==> src/rtl/capturador_de_requisicao_pkg.sv <==
// Shared types and constants for the request-capture front end.
// Request codes are 3-bit user plus 3-bit functionality.
package pkg_requisicao;

  localparam int USER_W = 3;
  localparam int FUNC_W = 3;

  localparam logic [FUNC_W-1:0] FUNC_NEUTRO = 3'b000;

  typedef enum logic [1:0] {
    OCIOSO,
    VALIDO,
    ESPERA_SOLTAR
  } estado_t;

  // Buttons are active-low; the function code wants them active-high.
  function automatic logic [FUNC_W-1:0] forma_func(
    input logic       sw,
    input logic [1:0] btn_n
  );
    return {sw, ~btn_n[0], ~btn_n[1]};
  endfunction

endpackage

==> src/rtl/capturador_de_requisicao_if.sv <==
// Request bus between the capture front end and its consumer.
// master drives codes/valid/timeout, slave drives ready.
interface capturador_de_requisicao_if;
  import pkg_requisicao::*;

  logic [USER_W-1:0] User0;
  logic [FUNC_W-1:0] Func0;
  logic              Valid0;
  logic              Ready0;
  logic              Timeout0;

  logic [USER_W-1:0] User1;
  logic [FUNC_W-1:0] Func1;
  logic              Valid1;
  logic              Ready1;
  logic              Timeout1;

  modport master (
    output User0, Func0, Valid0, Timeout0,
    output User1, Func1, Valid1, Timeout1,
    input  Ready0, Ready1
  );

  modport slave (
    input  User0, Func0, Valid0, Timeout0,
    input  User1, Func1, Valid1, Timeout1,
    output Ready0, Ready1
  );

endinterface

==> src/rtl/capturador_de_requisicao_filtro.sv <==
// Single-bit 2-flop synchronizer followed by a counting debouncer.
// RST_VAL sets the idle level of both synchronizer and output.
module filtro_de_ruido #(
  parameter int   DEBOUNCE_CYCLES = 250000,
  parameter int   CNT_W           = 18,
  parameter logic RST_VAL         = 1'b0
) (
  input  logic clk,
  input  logic rst_n,
  input  logic raw,
  output logic clean
);

  localparam logic [CNT_W-1:0] LIMITE =
    CNT_W'(DEBOUNCE_CYCLES - 1);

  logic             s1_q;
  logic             s2_q;
  logic             clean_q;
  logic [CNT_W-1:0] cnt_q;

  always_ff @(posedge clk or negedge rst_n) begin
    if (!rst_n) begin
      s1_q    <= RST_VAL;
      s2_q    <= RST_VAL;
      clean_q <= RST_VAL;
      cnt_q   <= '0;
    end else begin
      s1_q <= raw;
      s2_q <= s1_q;
      if (s2_q != clean_q) begin
        if (cnt_q == LIMITE) begin
          clean_q <= s2_q;
          cnt_q   <= '0;
        end else begin
          cnt_q <= cnt_q + 1'b1;
        end
      end else begin
        cnt_q <= '0;
      end
    end
  end

  assign clean = clean_q;

endmodule

==> src/rtl/capturador_de_requisicao.sv <==
// Switch/button capture: filter, form codes, one request per press.
// Optional request abort after a wait: define CAPTURADOR_TIMEOUT_EN.
module capturador_de_requisicao
  import pkg_requisicao::*;
#(
  parameter int DEBOUNCE_CYCLES = 250000,
  parameter int CNT_W           = 18
`ifdef CAPTURADOR_TIMEOUT_EN
  ,
  parameter int TIMEOUT_CYCLES  = 50000000
`endif
) (
  input  logic       Clock,
  input  logic       Reset_n,
  input  logic [7:0] CH,
  input  logic [3:0] BTN,
  capturador_de_requisicao_if.master bus
);

`ifdef CAPTURADOR_TIMEOUT_EN
  localparam int TMO_W =
    (TIMEOUT_CYCLES > 1) ? $clog2(TIMEOUT_CYCLES) : 1;
  localparam logic [TMO_W-1:0] TMO_LIM =
    TMO_W'(TIMEOUT_CYCLES - 1);
`endif

  logic [7:0]          ch_db;
  logic [3:0]          btn_db;
  logic [1:0]          ready_v;
  logic [1:0]          valid_v;
  logic [1:0]          tmo_v;
  logic [2*USER_W-1:0] user_v;
  logic [2*FUNC_W-1:0] func_v;

  for (genvar i = 0; i < 8; i++) begin : g_ch
    filtro_de_ruido #(
      .DEBOUNCE_CYCLES(DEBOUNCE_CYCLES),
      .CNT_W          (CNT_W),
      .RST_VAL        (1'b0)
    ) u_filtro (
      .clk  (Clock),
      .rst_n(Reset_n),
      .raw  (CH[i]),
      .clean(ch_db[i])
    );
  end

  for (genvar i = 0; i < 4; i++) begin : g_btn
    filtro_de_ruido #(
      .DEBOUNCE_CYCLES(DEBOUNCE_CYCLES),
      .CNT_W          (CNT_W),
      .RST_VAL        (1'b1)
    ) u_filtro (
      .clk  (Clock),
      .rst_n(Reset_n),
      .raw  (BTN[i]),
      .clean(btn_db[i])
    );
  end

  assign ready_v = {bus.Ready1, bus.Ready0};

  for (genvar c = 0; c < 2; c++) begin : g_canal
    localparam int B = 4 * c;

    logic [USER_W-1:0] user_in;
    logic [FUNC_W-1:0] func_in;
    logic [USER_W-1:0] user_q, user_d;
    logic [FUNC_W-1:0] func_q, func_d;
    logic              valid_q, valid_d;
    logic              ready;
    estado_t           est_q, est_d;
`ifdef CAPTURADOR_TIMEOUT_EN
    logic [TMO_W-1:0]  tcnt_q, tcnt_d;
    logic              tmo_q, tmo_d;
`endif

    assign user_in = {ch_db[B], ch_db[B+1], ch_db[B+2]};
    assign func_in = forma_func(ch_db[B+3], btn_db[2*c +: 2]);
    assign ready   = ready_v[c];

    always_ff @(posedge Clock or negedge Reset_n) begin
      if (!Reset_n) begin
        est_q   <= OCIOSO;
        user_q  <= '0;
        func_q  <= '0;
        valid_q <= 1'b0;
`ifdef CAPTURADOR_TIMEOUT_EN
        tcnt_q  <= '0;
        tmo_q   <= 1'b0;
`endif
      end else begin
        est_q   <= est_d;
        user_q  <= user_d;
        func_q  <= func_d;
        valid_q <= valid_d;
`ifdef CAPTURADOR_TIMEOUT_EN
        tcnt_q  <= tcnt_d;
        tmo_q   <= tmo_d;
`endif
      end
    end

    always_comb begin
      est_d   = est_q;
      user_d  = user_q;
      func_d  = func_q;
      valid_d = valid_q;
`ifdef CAPTURADOR_TIMEOUT_EN
      tcnt_d  = tcnt_q;
      tmo_d   = 1'b0;
`endif
      unique case (est_q)
        OCIOSO: begin
          if (func_in != FUNC_NEUTRO) begin
            user_d  = user_in;
            func_d  = func_in;
            valid_d = 1'b1;
            est_d   = VALIDO;
`ifdef CAPTURADOR_TIMEOUT_EN
            tcnt_d  = '0;
`endif
          end
        end
        VALIDO: begin
          // Acceptance wins over a coincident timeout.
          if (ready) begin
            valid_d = 1'b0;
            est_d   = ESPERA_SOLTAR;
          end
`ifdef CAPTURADOR_TIMEOUT_EN
          else if (tcnt_q == TMO_LIM) begin
            valid_d = 1'b0;
            tmo_d   = 1'b1;
            est_d   = ESPERA_SOLTAR;
          end else begin
            tcnt_d = tcnt_q + 1'b1;
          end
`endif
        end
        ESPERA_SOLTAR: begin
          if (func_in == FUNC_NEUTRO) begin
            est_d = OCIOSO;
          end
        end
        default: est_d = OCIOSO;
      endcase
    end

    assign valid_v[c]                 = valid_q;
    assign user_v[c*USER_W +: USER_W] = user_q;
    assign func_v[c*FUNC_W +: FUNC_W] = func_q;
`ifdef CAPTURADOR_TIMEOUT_EN
    assign tmo_v[c]                   = tmo_q;
`else
    assign tmo_v[c]                   = 1'b0;
`endif
  end

  assign bus.User0    = user_v[USER_W-1:0];
  assign bus.Func0    = func_v[FUNC_W-1:0];
  assign bus.Valid0   = valid_v[0];
  assign bus.Timeout0 = tmo_v[0];
  assign bus.User1    = user_v[2*USER_W-1:USER_W];
  assign bus.Func1    = func_v[2*FUNC_W-1:FUNC_W];
  assign bus.Valid1   = valid_v[1];
  assign bus.Timeout1 = tmo_v[1];

endmodule

==> src/flat_wrapper.sv <==
// flat-port wrapper written by rule: the top's interface ports become plain ports
module capturador_de_requisicao_flat import pkg_requisicao::*;
#(
  parameter int DEBOUNCE_CYCLES = 250000,
  parameter int CNT_W           = 18

)
  (Clock, Reset_n, CH, BTN, bus_User0, bus_Func0, bus_Valid0, bus_Timeout0, bus_User1, bus_Func1, bus_Valid1, bus_Timeout1, bus_Ready0, bus_Ready1);
  capturador_de_requisicao_if bus_i ();
  input  logic Clock;
  input  logic Reset_n;
  input  logic [7:0] CH;
  input  logic [3:0] BTN;
  output wire logic [$bits(bus_i.User0)-1:0] bus_User0;
  output wire logic [$bits(bus_i.Func0)-1:0] bus_Func0;
  output wire logic [$bits(bus_i.Valid0)-1:0] bus_Valid0;
  output wire logic [$bits(bus_i.Timeout0)-1:0] bus_Timeout0;
  output wire logic [$bits(bus_i.User1)-1:0] bus_User1;
  output wire logic [$bits(bus_i.Func1)-1:0] bus_Func1;
  output wire logic [$bits(bus_i.Valid1)-1:0] bus_Valid1;
  output wire logic [$bits(bus_i.Timeout1)-1:0] bus_Timeout1;
  input wire logic [$bits(bus_i.Ready0)-1:0] bus_Ready0;
  input wire logic [$bits(bus_i.Ready1)-1:0] bus_Ready1;
  assign bus_User0 = bus_i.User0;
  assign bus_Func0 = bus_i.Func0;
  assign bus_Valid0 = bus_i.Valid0;
  assign bus_Timeout0 = bus_i.Timeout0;
  assign bus_User1 = bus_i.User1;
  assign bus_Func1 = bus_i.Func1;
  assign bus_Valid1 = bus_i.Valid1;
  assign bus_Timeout1 = bus_i.Timeout1;
  assign bus_i.Ready0 = bus_Ready0;
  assign bus_i.Ready1 = bus_Ready1;
  capturador_de_requisicao #(.DEBOUNCE_CYCLES(DEBOUNCE_CYCLES), .CNT_W(CNT_W)) u_core (.Clock(Clock), .Reset_n(Reset_n), .CH(CH), .BTN(BTN), .bus(bus_i));
endmodule
==> config.mk <==
export PLATFORM = asap7
export DESIGN_NAME = capturador_de_requisicao_flat
export DESIGN_NICKNAME = d
export VERILOG_FILES = /design/src/rtl/capturador_de_requisicao_pkg.sv /design/src/rtl/capturador_de_requisicao_if.sv /design/src/rtl/capturador_de_requisicao_filtro.sv /design/src/rtl/capturador_de_requisicao.sv /design/src/flat_wrapper.sv
export SDC_FILE = /design/constraint.sdc
export NUM_CORES = 1
export LEC_CHECK = 0
export BUFFER_PORTS_ARGS = -buffer_cell BUFx2_ASAP7_75t_R
export CAP_MARGIN = 15
export CORE_MARGIN = 1
export CORE_UTILIZATION = 65
export CORNER = TC
export CTS_BUF_LIST = BUFx4_ASAP7_75t_R BUFx8_ASAP7_75t_R BUFx16f_ASAP7_75t_R
export CTS_CLUSTER_DIAMETER = 25
export CTS_CLUSTER_SIZE = 20
export DETAILED_ROUTE_END_ITERATION = 10
export PLACE_DENSITY = 0.83
export SKIP_LAST_GASP = 1
export SLEW_MARGIN = 30
export SYNTH_ARGS = -nofsm -noshare
export SYNTH_HDL_FRONTEND = slang
export SYNTH_SLANG_ARGS = --single-unit
==> constraint.sdc <==
# times in ps, capacitances in fF
create_clock -name Clock -period 790 [get_ports Clock]
set_input_delay 39.5 -clock Clock [delete_from_list [all_inputs] [get_ports Clock]]
set_output_delay 39.5 -clock Clock [all_outputs]
set_load 5 [all_outputs]
After elaboration in Yosys (flattened, before gate mapping)
Cells that the tools add are included.

cells by class
  $mul = 0
  muxes and demuxes = 38
  shifts and indexed selects = 0
  bitwise operators = 4
  add/sub/neg operators = 12
  reduce and logical (&&, ||, !) cells = 26
  div/mod/pow operators = 0
  eq/ne operators = 34
  $lt $le $gt $ge = 0

operators with widths
  operator                                              count
  2-to-1 mux 18 bit                                     24
  adder 18 x 1 -> 18 bit (second input constant)        12
  equality test 18 bit (second input constant)          12
  AND reduction 2 bit                                   14
  2-to-1 mux 2 bit                                      6
  != test 1 bit                                         12
  one-hot mux 2 bit (3 select lines)                    2
  AND reduction 3 bit                                   4
  != test 2 x 1 -> 1 bit (second input constant)        4
  zero test 3 bit                                       2
  nonzero test 3 bit                                    2
  equality test 2 x 1 -> 1 bit (second input constant)  2
  equality test 2 bit (second input constant)           2
  zero test 2 bit                                       2
  2-to-1 mux 1 bit                                      4
  != test 2 bit (second input constant)                 2
  NOT 1 bit                                             4
  one-hot mux 1 bit (2 select lines)                    2
  nonzero test 2 bit                                    2

word-level totals
  memories kept = 0
  word-level logic and storage cells = 170
  bits in writable memories = 0
  bits of input ports = 16
  bits in read-only memories = 0
  register bits = 270
  bits in latches = 0
  output and inout bits = 16

Longest topological paths before layout
Gate-level depths: netlist of run 1.

  word-level depth = 4
  mapped depth = 6
  depth with buffers taken out = 5

Cells and area by module
A second synthesis of run 1 with hierarchy kept.

second synthesis, totals
  cells, all modules = 1296
  area, all modules = 203.274 sq um

modules (own cells, without submodules)
  module                    cells an instance  seq. area each (sq um)  area each (sq um)  instances
  filtro_de_ruido           101                7.961                   15.878             12
  capturador_de_requisicao  84                 6.823                   12.743             1

Least setup slack after synthesis of run 1
No wires, ideal clock.

  path type = register to register
  start = register u_core.g_ch[2].u_filtro.cnt_q[0]
  end = register u_core.g_ch[2].u_filtro.cnt_q[15]
  cell stages (with the launch flop) = 6
  slack = 458.2 ps
  path buffers = 0
  setup time = 18.7 ps
  required time = 771.3 ps
  data arrival time = 313.1 ps
  clock period less this slack = 331.8 ps
  cell sequence = DFFASRHQNx1 > OR4x1 > OR5x1 > OR5x1 > XOR2x2 > AND2x2

between the ends
  longest elaborated chain between the ends = 3
  elaborated cells on any way between the ends = 4
  those cells by class = 1 x add/sub; 1 x eq/ne; 2 x mux

ends and longest elaborated chain
  item                                                                   RTL line                                                                      source
  start: declaration                                                     capturador_de_requisicao_filtro.sv:20                                         logic [CNT_W-1:0] cnt_q;
  start signal: assignment                                               capturador_de_requisicao_filtro.sv:36                                         cnt_q <= cnt_q + 1'b1;
  adder 18 x 1 -> 18 bit / equality test 18 bit (equally long branches)  capturador_de_requisicao_filtro.sv:36, capturador_de_requisicao_filtro.sv:32
  2-to-1 mux 18 bit (*)                                                  capturador_de_requisicao_filtro.sv:32                                         if (cnt_q == LIMITE) begin
  2-to-1 mux 18 bit (*)                                                  capturador_de_requisicao_filtro.sv:31                                         if (s2_q != clean_q) begin

Every way passes the cells marked *; elsewhere a longest branch is shown, timed or not.
A chain may end at the register's enable or synchronous reset.

Worst setup path in the final report of run 1
Same ends and word-level chain as after synthesis.

==> results of run 1 <==
==> worst max path at each step <==
stage / startpoint / to / slack, ps / cells past startpoint
2_1_floorplan: u_core.g_ch[2].u_filtro.cnt_q[0]$_DFF_PN0_ / u_core.g_ch[2].u_filtro.cnt_q[15]$_DFF_PN0_ / 458 / 5
3_3_place_gp: u_core.g_ch[2].u_filtro.cnt_q[0]$_DFF_PN0_ / u_core.g_ch[2].u_filtro.cnt_q[15]$_DFF_PN0_ / 449 / 5
3_5_place_dp: u_core.g_ch[2].u_filtro.cnt_q[0]$_DFF_PN0_ / u_core.g_ch[2].u_filtro.cnt_q[15]$_DFF_PN0_ / 445 / 5
4_1_cts: u_core.g_ch[2].u_filtro.cnt_q[0]$_DFF_PN0_ / u_core.g_ch[2].u_filtro.cnt_q[15]$_DFF_PN0_ / 439 / 5
5_1_grt: u_core.g_ch[2].u_filtro.cnt_q[0]$_DFF_PN0_ / u_core.g_ch[2].u_filtro.cnt_q[15]$_DFF_PN0_ / 430 / 5
6_report: u_core.g_ch[2].u_filtro.cnt_q[0]$_DFF_PN0_ / u_core.g_ch[2].u_filtro.cnt_q[15]$_DFF_PN0_ / 437 / 5
==> area by class of cell <==
cell class,instances,share of cell area
clock buffer,17,0.0133
tap,122,0.0172
sequential,270,0.494
timing repair buffer,93,0.0383
tie,272,0.0574
clock inverter,1,0.000703
multi-input combinational,757,0.359
inverter,96,0.0203
==> metal layers <==
metal | track usage | vias to the layer above
M1 | - | 4334
M6 | 0 | 0
M7 | 0 | -
M4 | 0.0147 | 48
M3 | 0.207 | 583
M2 | 0.245 | 6447
M5 | 0.0132 | 0
==> sequential cells by signal (all words and copies together), names as in the netlist <==
register / flops
u_core.g_ch.u_filtro.cnt_q: 144
u_core.g_btn.u_filtro.cnt_q: 72
u_core.bus.Valid0: 1
u_core.g_ch.u_filtro.s1_q: 8
u_core.g_canal.est_q: 4
u_core.bus.Func0: 3
u_core.bus.User1: 3
u_core.g_btn.u_filtro.clean: 4
u_core.g_btn.u_filtro.s1_q: 4
u_core.bus.Func1: 3
u_core.g_ch.u_filtro.s2_q: 8
u_core.bus.User0: 3
u_core.g_ch.u_filtro.clean: 8
u_core.g_btn.u_filtro.s2_q: 4
u_core.bus.Valid1: 1
==> metrics by stage <==
stage / worst slack (ps) / hold WS [ps]
floorplan: 458 / 12.8
global placement: 449 / 44.9
detailed placement: 445 / 45.0
CTS: 439 / 10.7
global route: 430 / 8.68
finish: 437 / 13.8
==> Yosys cell counts, types with 2 or more instances <==
| cell type | number |
|---|---|
| NAND2x1 | 144 |
| AND2x2 | 60 |
| OR5x1 | 20 |
| OR4x1 | 57 |
| XNOR2x2 | 9 |
| DFFASRHQNx1 | 270 |
| NOR2x1 | 14 |
| BUFx3 | 2 |
| INVx1 | 96 |
| AND3x1 | 166 |
| AO21x1 | 2 |
| NAND3x1 | 3 |
| AND4x1 | 21 |
| OR2x2 | 43 |
| OAI21x1 | 45 |
| OR3x1 | 89 |
| BUFx2 | 21 |
| OA21x2 | 24 |
| XOR2x2 | 48 |
| XNOR2x1 | 2 |
| AND5x1 | 7 |
==> logic make-up (layout without fill, tap and decap cells) <==
logic type | count (synthesis) | in the layout
AO/OA/AOI/OAI | 73 | 73
XOR/XNOR | 59 | 59
buffers and inverters | 119 | 207
flip-flops | 270 | 270
other | 2 | 272
AND/OR/NAND/NOR | 625 | 625
==> repair_timing <==
action                                 in CTS  in global routing
hold buffers                               59                  0
setup buffers                               0                  0
setup endpoints to repair                   0                  0
endpoints found under the hold margin     120                  0
==> worst max-delay path, stage by stage (launching register included) <==
cell and delay (ps):
DFFASRHQNx1 79, OR4x1 64, OR5x1 71, OR5x1 63, XOR2x2 39, AND2x2 19
==> power by group through the flow <==
stage / sequential (mW) / clock, mW / combinational [mW]
after floorplan: 0.287 / 0 / 0.0777
after global placement: 0.287 / 0 / 0.0989
after detailed placement: 0.288 / 0 / 0.101
after CTS: 0.280 / 0.188 / 0.107
after global routing: 0.282 / 0.198 / 0.114
final: 0.280 / 0.186 / 0.108
==> metrics, run 1 <==
worst flop-to-flop path endpoint=u_core.g_ch[2].u_filtro.cnt_q[15]$_DFF_PN0_; global-route wire length before repair=4700 um; M4 WL post-DR=248 um; RSZ-0062 raised after global routing=no; Synth area leaders=DFFASRHQNx1 (56%), AND3x1 (7.9%), NAND2x1 (6.9%); largest net degree at the start of global routing=between 100 and 150; TritonCTS clock tree=done; area of the mapped netlist=about 180 um^2; crit-path max FO=7; DRC viols=0; CTS sink count=270; Initial DRC Count=just under 400; adder-cell share of the synthesized area=0; sequential fraction of the synthesis area=0.560; die width=about 19 um; wire length on M2=1010 um; First-pass DRT Iterations=4; register area=102 um^2; worst min-delay path category=in2reg; Worst EP required=864 ps; Hold Path End=u_core.g_ch[5].u_filtro.s1_q$_DFF_PN0_; Clock Latency Late Sink=between 90 and 100 ps; biggest area consumer among synthesized cells=DFFASRHQNx1; Mapped Avg Cell Area=approximately 0.16 um^2; setup TNS=0 ps; f_max=around 2800 MHz; Via density=7.01; Syn. warnings=1; Routed WL=between 2000 and 3000 um; post-route clock skew=about 6.5 ps; hold_sp=CH[5]; Placed Area=200 um^2; clock-pin slew on the worst setup and hold paths=23 ps; area of the multi-input gates=about 74 um^2; hold path depth=5; I/O pin count=32; crit end category=flip-flop; top routing layer in use=M5; reg2reg setup slack=around 440 ps; Sequential Power Share=0.489; Final period util=0.447; Reg-to-Reg Start=u_core.g_ch[2].u_filtro.cnt_q[0]$_DFF_PN0_; synthesis-to-layout area growth=13.4%; root buffer selected by CTS=BUFx4; Syn Inst Count=~1.1k; final std cell area, no fill=around 210 um^2; post-layout min period=between 300 and 400 ps; P_int=around 380 uW; Slew Limit Headroom=0.511; Final Hold Fails=0; Final ANT Viol Nets=0; Initial Util=0.663; Die Height=between 15 and 20 um; Fillers=roughly 1.4k; TritonCTS buffer count=17; Synth top area share=0.560; largest family of logic cells by synthesized area=simple AND/OR/NAND/NOR gates; Placed Cells=approximately 1.6k; sw frac=0.343; clock share of power=0.323; simple-gate share of the synthesized area=0.311; max cap viols=0; Clock Path Buffers=3; GP Congestion=0.567; diode count=0; Psw=197 uW; Core Box Area=about 280 um^2; layout net count=between 1.5k and 2k; GRT Residual Overflow=0; Lkg Pwr=about 130 nW; R2R cell count=5; complex-gate fraction of the synthesized area=0.0444; FP Rows=61; Final Power=~570 uW; PwrDens=~2800 nW/um^2; via count=11.4k; post-synth cell types=26; status=finished, final reports clean; H-tree Lvls=1; port bufs=29; most frequent cells in the layout=DFFASRHQNx1 (270), TIEHIx1 (270), AND3x1 (166); final core utilization=0.752; CP Class=reg2reg; measured slew at the worst slew-check pin=around 160 ps; Comb pwr share=0.188; Final Non-Filler Cells=1628; M3 wire length=~1500 um; Post-synth top flop=DFFASRHQNx1; hpwl dp=between 1500 and 2000 um; Slew Viols, Final=0; ratio of cells with drive above 1 in the final layout=0.197; Final setup viols=0; Worst Setup Start Kind=flip-flop; DIE AREA=352 um^2; DR WL/cell=roughly 1.7 um; crit path DAT=approximately 430 ps; Yosys reg bits=270; Worst VDD drop=1.43 mV; Synth async-reset ratio=1.00; XOR/XNOR Fraction of Synth Area=0.0519; GR Util All Layers=0.0975; number of global-route vias before repair=approximately 10k
Power figures use the tool's default switching activity.
==> run 2, diff against run 1 <==
--- a/config.mk
+++ b/config.mk
@@ -8,13 +8,13 @@
 export BUFFER_PORTS_ARGS = -buffer_cell BUFx2_ASAP7_75t_R
 export CAP_MARGIN = 15
 export CORE_MARGIN = 1
-export CORE_UTILIZATION = 65
+export CORE_UTILIZATION = 56
 export CORNER = TC
 export CTS_BUF_LIST = BUFx4_ASAP7_75t_R BUFx8_ASAP7_75t_R BUFx16f_ASAP7_75t_R
 export CTS_CLUSTER_DIAMETER = 25
 export CTS_CLUSTER_SIZE = 20
 export DETAILED_ROUTE_END_ITERATION = 10
-export PLACE_DENSITY = 0.83
+export PLACE_DENSITY = 0.76
 export SKIP_LAST_GASP = 1
 export SLEW_MARGIN = 30
 export SYNTH_ARGS = -nofsm -noshare
==> constraint.sdc (replaced) <==
# times in ps, capacitances in fF
create_clock -name Clock -period 290 [get_ports Clock]
set_input_delay 14.5 -clock Clock [delete_from_list [all_inputs] [get_ports Clock]]
set_output_delay 14.5 -clock Clock [all_outputs]
set_load 5 [all_outputs]
==> run 2 against run 1 <==
Effect of this change: the flow now finishes with violations (setup timing); via count rose by 8.0%; design area rose by 8.0%; total power grew to 2.8 times the previous value; highest routed layer unchanged.
==> metrics, run 2 (same netlist as run 1, synthesis figures left out) <==
status=finished, violations left; violated checks=setup timing; crit end category=flip-flop; M3 wire length=about 1600 um; synthesis-to-layout area growth=22.5%; CP Class=reg2reg; final std cell area, no fill=around 220 um^2; Lkg Pwr=168 nW; Placed Cells=1725; clock-pin slew on the worst setup and hold paths=around 23 ps; Final setup viols=3; worst min-delay path category=in2reg; Comb pwr share=0.213; register area=approximately 100 um^2; via count=roughly 12k; First-pass DRT Iterations=4; M4 WL post-DR=218 um; R2R cell count=5; Reg-to-Reg Start=u_core.g_ch[2].u_filtro.cnt_q[1]$_DFF_PN0_; PnR worst setup slack=-11.2 ps; Core Box Area=321 um^2; Fillers=about 1.7k; Placed Area=214 um^2; Initial DRC Count=roughly 250; post-route clock skew=about 8 ps; GRT Residual Overflow=0; Max stage delay cell, worst path=DFFASRHQNx1; TritonCTS buffer count=17; RSZ-0062 raised after global routing=yes; Initial Util=0.569; die width=approximately 20 um; measured slew at the worst slew-check pin=around 150 ps; Slew Limit Headroom=0.522; Worst Setup Start Kind=flip-flop; I/O pin count=32; largest net degree at the start of global routing=59; P_int=approximately 1.1 mW; TritonCTS clock tree=done; Via density=~6.7; hpwl dp=~2100 um; Final Hold Fails=0; Final Non-Filler Cells=1834; Routed WL=~3000 um; CP startpoint=u_core.g_ch[2].u_filtro.cnt_q[1]$_DFF_PN0_; Final period util=1.04; reg2reg setup slack=-11 ps; FP Rows=66; largest registers=u_core.g_ch.u_filtro.cnt_q x144, u_core.g_btn.u_filtro.cnt_q x72; crit-path max FO=5; ratio of cells with drive above 1 in the final layout=0.291; root buffer selected by CTS=BUFx4; Psw=about 560 uW; Slew Viols, Final=0; CTS sink count=270; area of the multi-input gates=74.5 um^2; GR Util All Layers=0.0905; sw frac=0.345; Die Height=20.1 um; GP Congestion=0.559; Clock Latency Late Sink=~93 ps; diode count=0; CP dominant cell by count=OR5x1; Final ANT Viol Nets=0; H-tree Lvls=1; Clock Path Buffers=3; DR WL/cell=approximately 1.6 um; number of flip-flops in the largest register=roughly 140; critical-path cell list=OR4x1 > OR5x1 > OR5x1 > XOR2x2 > AND2x2; f_max=3320 MHz; largest reg by FF count=u_core.g_ch.u_filtro.cnt_q; number of global-route vias before repair=between 10k and 15k; Sequential Power Share=0.468; DIE AREA=approximately 400 um^2; clock share of power=0.319; PwrDens=7190 nW/um^2; layout net count=between 1.5k and 2k; crit path to=u_core.g_ch[2].u_filtro.cnt_q[15]$_DFF_PN0_; most frequent cells in the layout=DFFASRHQNx1 (270), TIEHIx1 (270), BUFx3 (177); wire length on M2=roughly 1100 um; crit path DAT=~370 ps; post-placement setup slack=-15.2 ps; Max stage delay on crit path=about 63 ps; Worst EP required=between 300 and 400 ps; port bufs=29; post-layout min period=roughly 300 ps; worst flop-to-flop path endpoint=u_core.g_ch[2].u_filtro.cnt_q[15]$_DFF_PN0_; max cap viols=0; Worst VDD drop=roughly 3.3 mV; global-route wire length before repair=slightly above 5000 um; DRC viols=0
run 2: changes by cell type in the layout (fill, tap and decap cells not counted):
cell and delta:
BUFx2 +20, BUFx6f +2, BUFx24 -1, BUFx16f -2, BUFx10 +1, OR3x2 +2
OR3x1 -2, BUFx3 +176
run 2: power groups by stage:
stage          registers (mW)  clock network, mW  logic (mW)
6_report                0.753              0.513       0.342
5_1_grt                 0.756              0.547       0.361
4_1_cts                 0.754              0.518       0.342
3_5_place_dp            0.774                  0       0.315
3_3_place_gp            0.774                  0       0.312
2_1_floorplan           0.781                  0       0.212
run 2: worst min path at each step:
stage,start,to,slack (ps),depth (start not counted)
CTS,BTN[3],u_core.g_btn[3].u_filtro.s1_q$_DFF_PN1_,2,6
global route,CH[7],u_core.g_ch[7].u_filtro.s1_q$_DFF_PN0_,1,6
detailed placement,BTN[2],u_core.g_btn[2].u_filtro.s1_q$_DFF_PN1_,20,1
finish,BTN[1],u_core.g_btn[1].u_filtro.s1_q$_DFF_PN1_,6,6
global placement,CH[0],u_core.g_ch[0].u_filtro.s1_q$_DFF_PN0_,20,1
floorplan,Reset_n,u_core.g_btn[0].u_filtro.clean$_DFFE_PN1P_,-12,0
run 2: cell type report:
cell class / instances / area share
Inverter: 96 / 0.0188
Tap cell: 132 / 0.0172
Clock inverter: 1 / 0.000651
Clock buffer: 17 / 0.0123
Sequential cell: 270 / 0.457
Timing Repair Buffer: 289 / 0.108
Multi-Input combinational cell: 757 / 0.333
Tie cell: 272 / 0.0531
run 2: through the flow:
| stage | utilization | power, mW | setup TNS (ps) | hold WS [ps] |
|---|---|---|---|---|
| 5_1_grt | 0.697 | 1.66 | -69.4 | 0.992 |
| 2_1_floorplan | - | 0.992 | -444 | -12.2 |
| 3_3_place_gp | 0.666 | 1.09 | -26.0 | 19.9 |
| 3_5_place_dp | 0.666 | 1.09 | -33.7 | 20.0 |
| 6_report | 0.697 | 1.61 | -24.7 | 5.73 |
| 4_1_cts | 0.694 | 1.61 | -15.7 | 1.96 |
run 2: timing repair:
item | CTS | global route
hold buffers | 77 | 2
pin swaps | 2 | 17
hold endpoints to repair | 222 | 2
setup buffers | 3 | 9
endpoints found under the setup margin | 4 | 14
run 2: layer usage:
layer | vias to the layer above | GRT usage | part of all wire
M1 | 4725 | - | -
M2 | 7043 | 0.212 | 0.37
M3 | 516 | 0.203 | 0.54
M4 | 45 | 0.0122 | 0.072
M5 | 0 | 0.0130 | 0.016
M6 | 0 | 0 | 0
M7 | - | 0 | 0
run 2: worst max-delay path, delay by kind of cell (launching register included):
kind / cells / cell delay, ps
flip-flops: 1 / 63
AND/OR/NAND/NOR: 4 / 178
XOR/XNOR: 1 / 38
==> run 3, diff against run 2 <==
--- a/config.mk
+++ b/config.mk
@@ -7,6 +7,7 @@
 export LEC_CHECK = 0
 export BUFFER_PORTS_ARGS = -buffer_cell BUFx2_ASAP7_75t_R
 export CAP_MARGIN = 15
+export CORE_ASPECT_RATIO = 1.75
 export CORE_MARGIN = 1
 export CORE_UTILIZATION = 56
 export CORNER = TC
==> run 3 against run 2 <==
Effect of this change: the run still ends with setup timing unresolved; clock power rose by 42%; design area rose by 1.3%; fmax fell by 2.6%; register-to-register slack got worse by 8 ps; final cell count rose by 2.0%; utilization rose by 0.49 points; non-clock buffer count fell by 8; via count fell by 1.1%; die area rose by 0.70%; critical path depth did not move.
==> metrics, run 3 (same netlist as run 1, synthesis figures left out) <==
Lkg Pwr=roughly 170 nW; Final setup viols=3; DR WL/cell=approximately 1.6 um; largest registers=u_core.g_ch.u_filtro.cnt_q x144, u_core.g_btn.u_filtro.cnt_q x72; Final Power=~1.8 mW; Final ANT Viol Nets=0; post-placement setup slack=-15.5 ps; layout net count=around 1.7k; f_max=roughly 3200 MHz; register area=102 um^2; diode count=0; Core Box Area=~320 um^2; synthesis-to-layout area growth=24.1%; Psw=slightly below 600 uW; Placed Cells=roughly 1.8k; PnR worst setup slack=-19.3 ps; wire length on M2=1010 um; max cap viols=0; H-tree Lvls=1; via count=around 12k; ratio of cells with drive above 1 in the final layout=0.287; Worst EP required=about 350 ps; status=finished, violations left; crit end category=flip-flop; Initial DRC Count=252; largest reg by FF count=u_core.g_ch.u_filtro.cnt_q; sw frac=0.321; die width=between 15 and 20 um; First-pass DRT Iterations=4; clock share of power=0.400; DIE AREA=405 um^2; R2R cell count=5; GP Congestion=slightly below 0.6; post-layout min period=just over 300 ps; Clock Path Buffers=3; hpwl dp=2160 um; violated checks=setup timing; setup TNS=-43.0 ps; largest net degree at the start of global routing=76; DRC viols=0; TritonCTS clock tree=done; PwrDens=approximately 8000 nW/um^2; RSZ-0062 raised after global routing=yes; CTS sink count=270; P_int=roughly 1.2 mW; clock-pin slew on the worst setup and hold paths=between 15 and 20 ps; Clock Latency Late Sink=between 80 and 90 ps; Routed WL=between 3000 and 4000 um; FP Rows=88; Slew Limit Headroom=0.474; Initial Util=0.565; post-route clock skew=roughly 7.6 ps; Slew Viols, Final=0; Via density=~6.5; TritonCTS buffer count=17; global-route wire length before repair=between 5000 and 6000 um; Die Height=25.9 um; Sequential Power Share=0.416; number of flip-flops in the largest register=roughly 140; Final Hold Fails=0; Worst VDD drop=4.31 mV; Comb pwr share=0.184; number of global-route vias before repair=~12k; M4 WL post-DR=between 200 and 250 um; most frequent cells in the layout=DFFASRHQNx1 (270), TIEHIx1 (270), BUFx3 (174); final core utilization=0.701; worst min-delay path category=in2reg; final std cell area, no fill=227 um^2; hold path depth=5; Final Non-Filler Cells=~1.9k; hold_ws=approximately 5.1 ps; I/O pin count=32; measured slew at the worst slew-check pin=168 ps; Fillers=roughly 1.7k; Placed Area=roughly 220 um^2; crit-path max FO=6; M3 wire length=1770 um; port bufs=29; GR Util All Layers=0.0925; CP Class=reg2reg; area of the multi-input gates=74.5 um^2; root buffer selected by CTS=BUFx8; crit path DAT=around 370 ps; Final period util=1.07; Worst Setup Start Kind=flip-flop; GRT Residual Overflow=0
run 3: changes by cell type in the layout (fill, tap and decap cells not counted):
cell and delta:
BUFx3 -3, BUFx4 -3, BUFx16f +14, BUFx10 -1
BUFx8 -11, BUFx2 -6, BUFx6f +2
run 3: per-layer routing:
metal,vias up,part of all wire,track usage
M1,4709,-,-
M2,6910,0.33,0.197
M3,541,0.58,0.221
M4,33,0.075,0.0131
M5,0,0.012,0.0138
M6,0,0,0
M7,-,0,0
run 3: path summary, 6_finish.rpt:
path	start	end	slack, ps
max	u_core.g_ch[2].u_filtro.cnt_q[1]$_DFF_PN0_	u_core.g_ch[2].u_filtro.cnt_q[15]$_DFF_PN0_	-19
min	bus_Ready0	u_core.bus.Valid0$_DFFE_PN0P_	5
max reg2reg	u_core.g_ch[2].u_filtro.cnt_q[1]$_DFF_PN0_	u_core.g_ch[2].u_filtro.cnt_q[15]$_DFF_PN0_	-19
min reg2reg	u_core.g_btn[0].u_filtro.s1_q$_DFF_PN1_	u_core.g_btn[0].u_filtro.s2_q$_DFF_PN1_	43
max in group asynchronous	Reset_n	u_core.g_btn[0].u_filtro.s1_q$_DFF_PN1_	166
min in group asynchronous	Reset_n	u_core.g_ch[1].u_filtro.clean$_DFFE_PN0P_	9
run 3: power groups by stage:
stage          clock network, mW  registers (mW)  logic (mW)
5_1_grt                    0.766           0.760       0.356
2_1_floorplan                  0           0.781       0.212
3_5_place_dp                   0           0.775       0.310
6_report                   0.729           0.758       0.335
3_3_place_gp                   0           0.774       0.307
4_1_cts                    0.737           0.759       0.336
run 3: final cells by class:
cell class                 instances  share of cell area
multi-input combinational        757               0.328
inverter                          96              0.0185
timing repair buffer             281               0.104
clock inverter                     1            0.000643
tap                              176              0.0226
sequential                       270               0.451
clock buffer                      17              0.0221
tie                              272              0.0525
run 3: critical path, cell delays in order (launching register included):
cell,delay [ps]
DFFASRHQNx1,61
OR4x1,45
OR5x1,65
OR5x1,57
XOR2x2,38
AND2x2,19
run 3: what timing repair did:
action / 4_1_cts / 5_1_grt
hold buffers: 73 / 0
hold endpoints to repair: 93 / 0
pin swaps: 2 / 16
setup buffers: 1 / 12
cloned: 0 / 0
endpoints found under the setup margin: 7 / 21
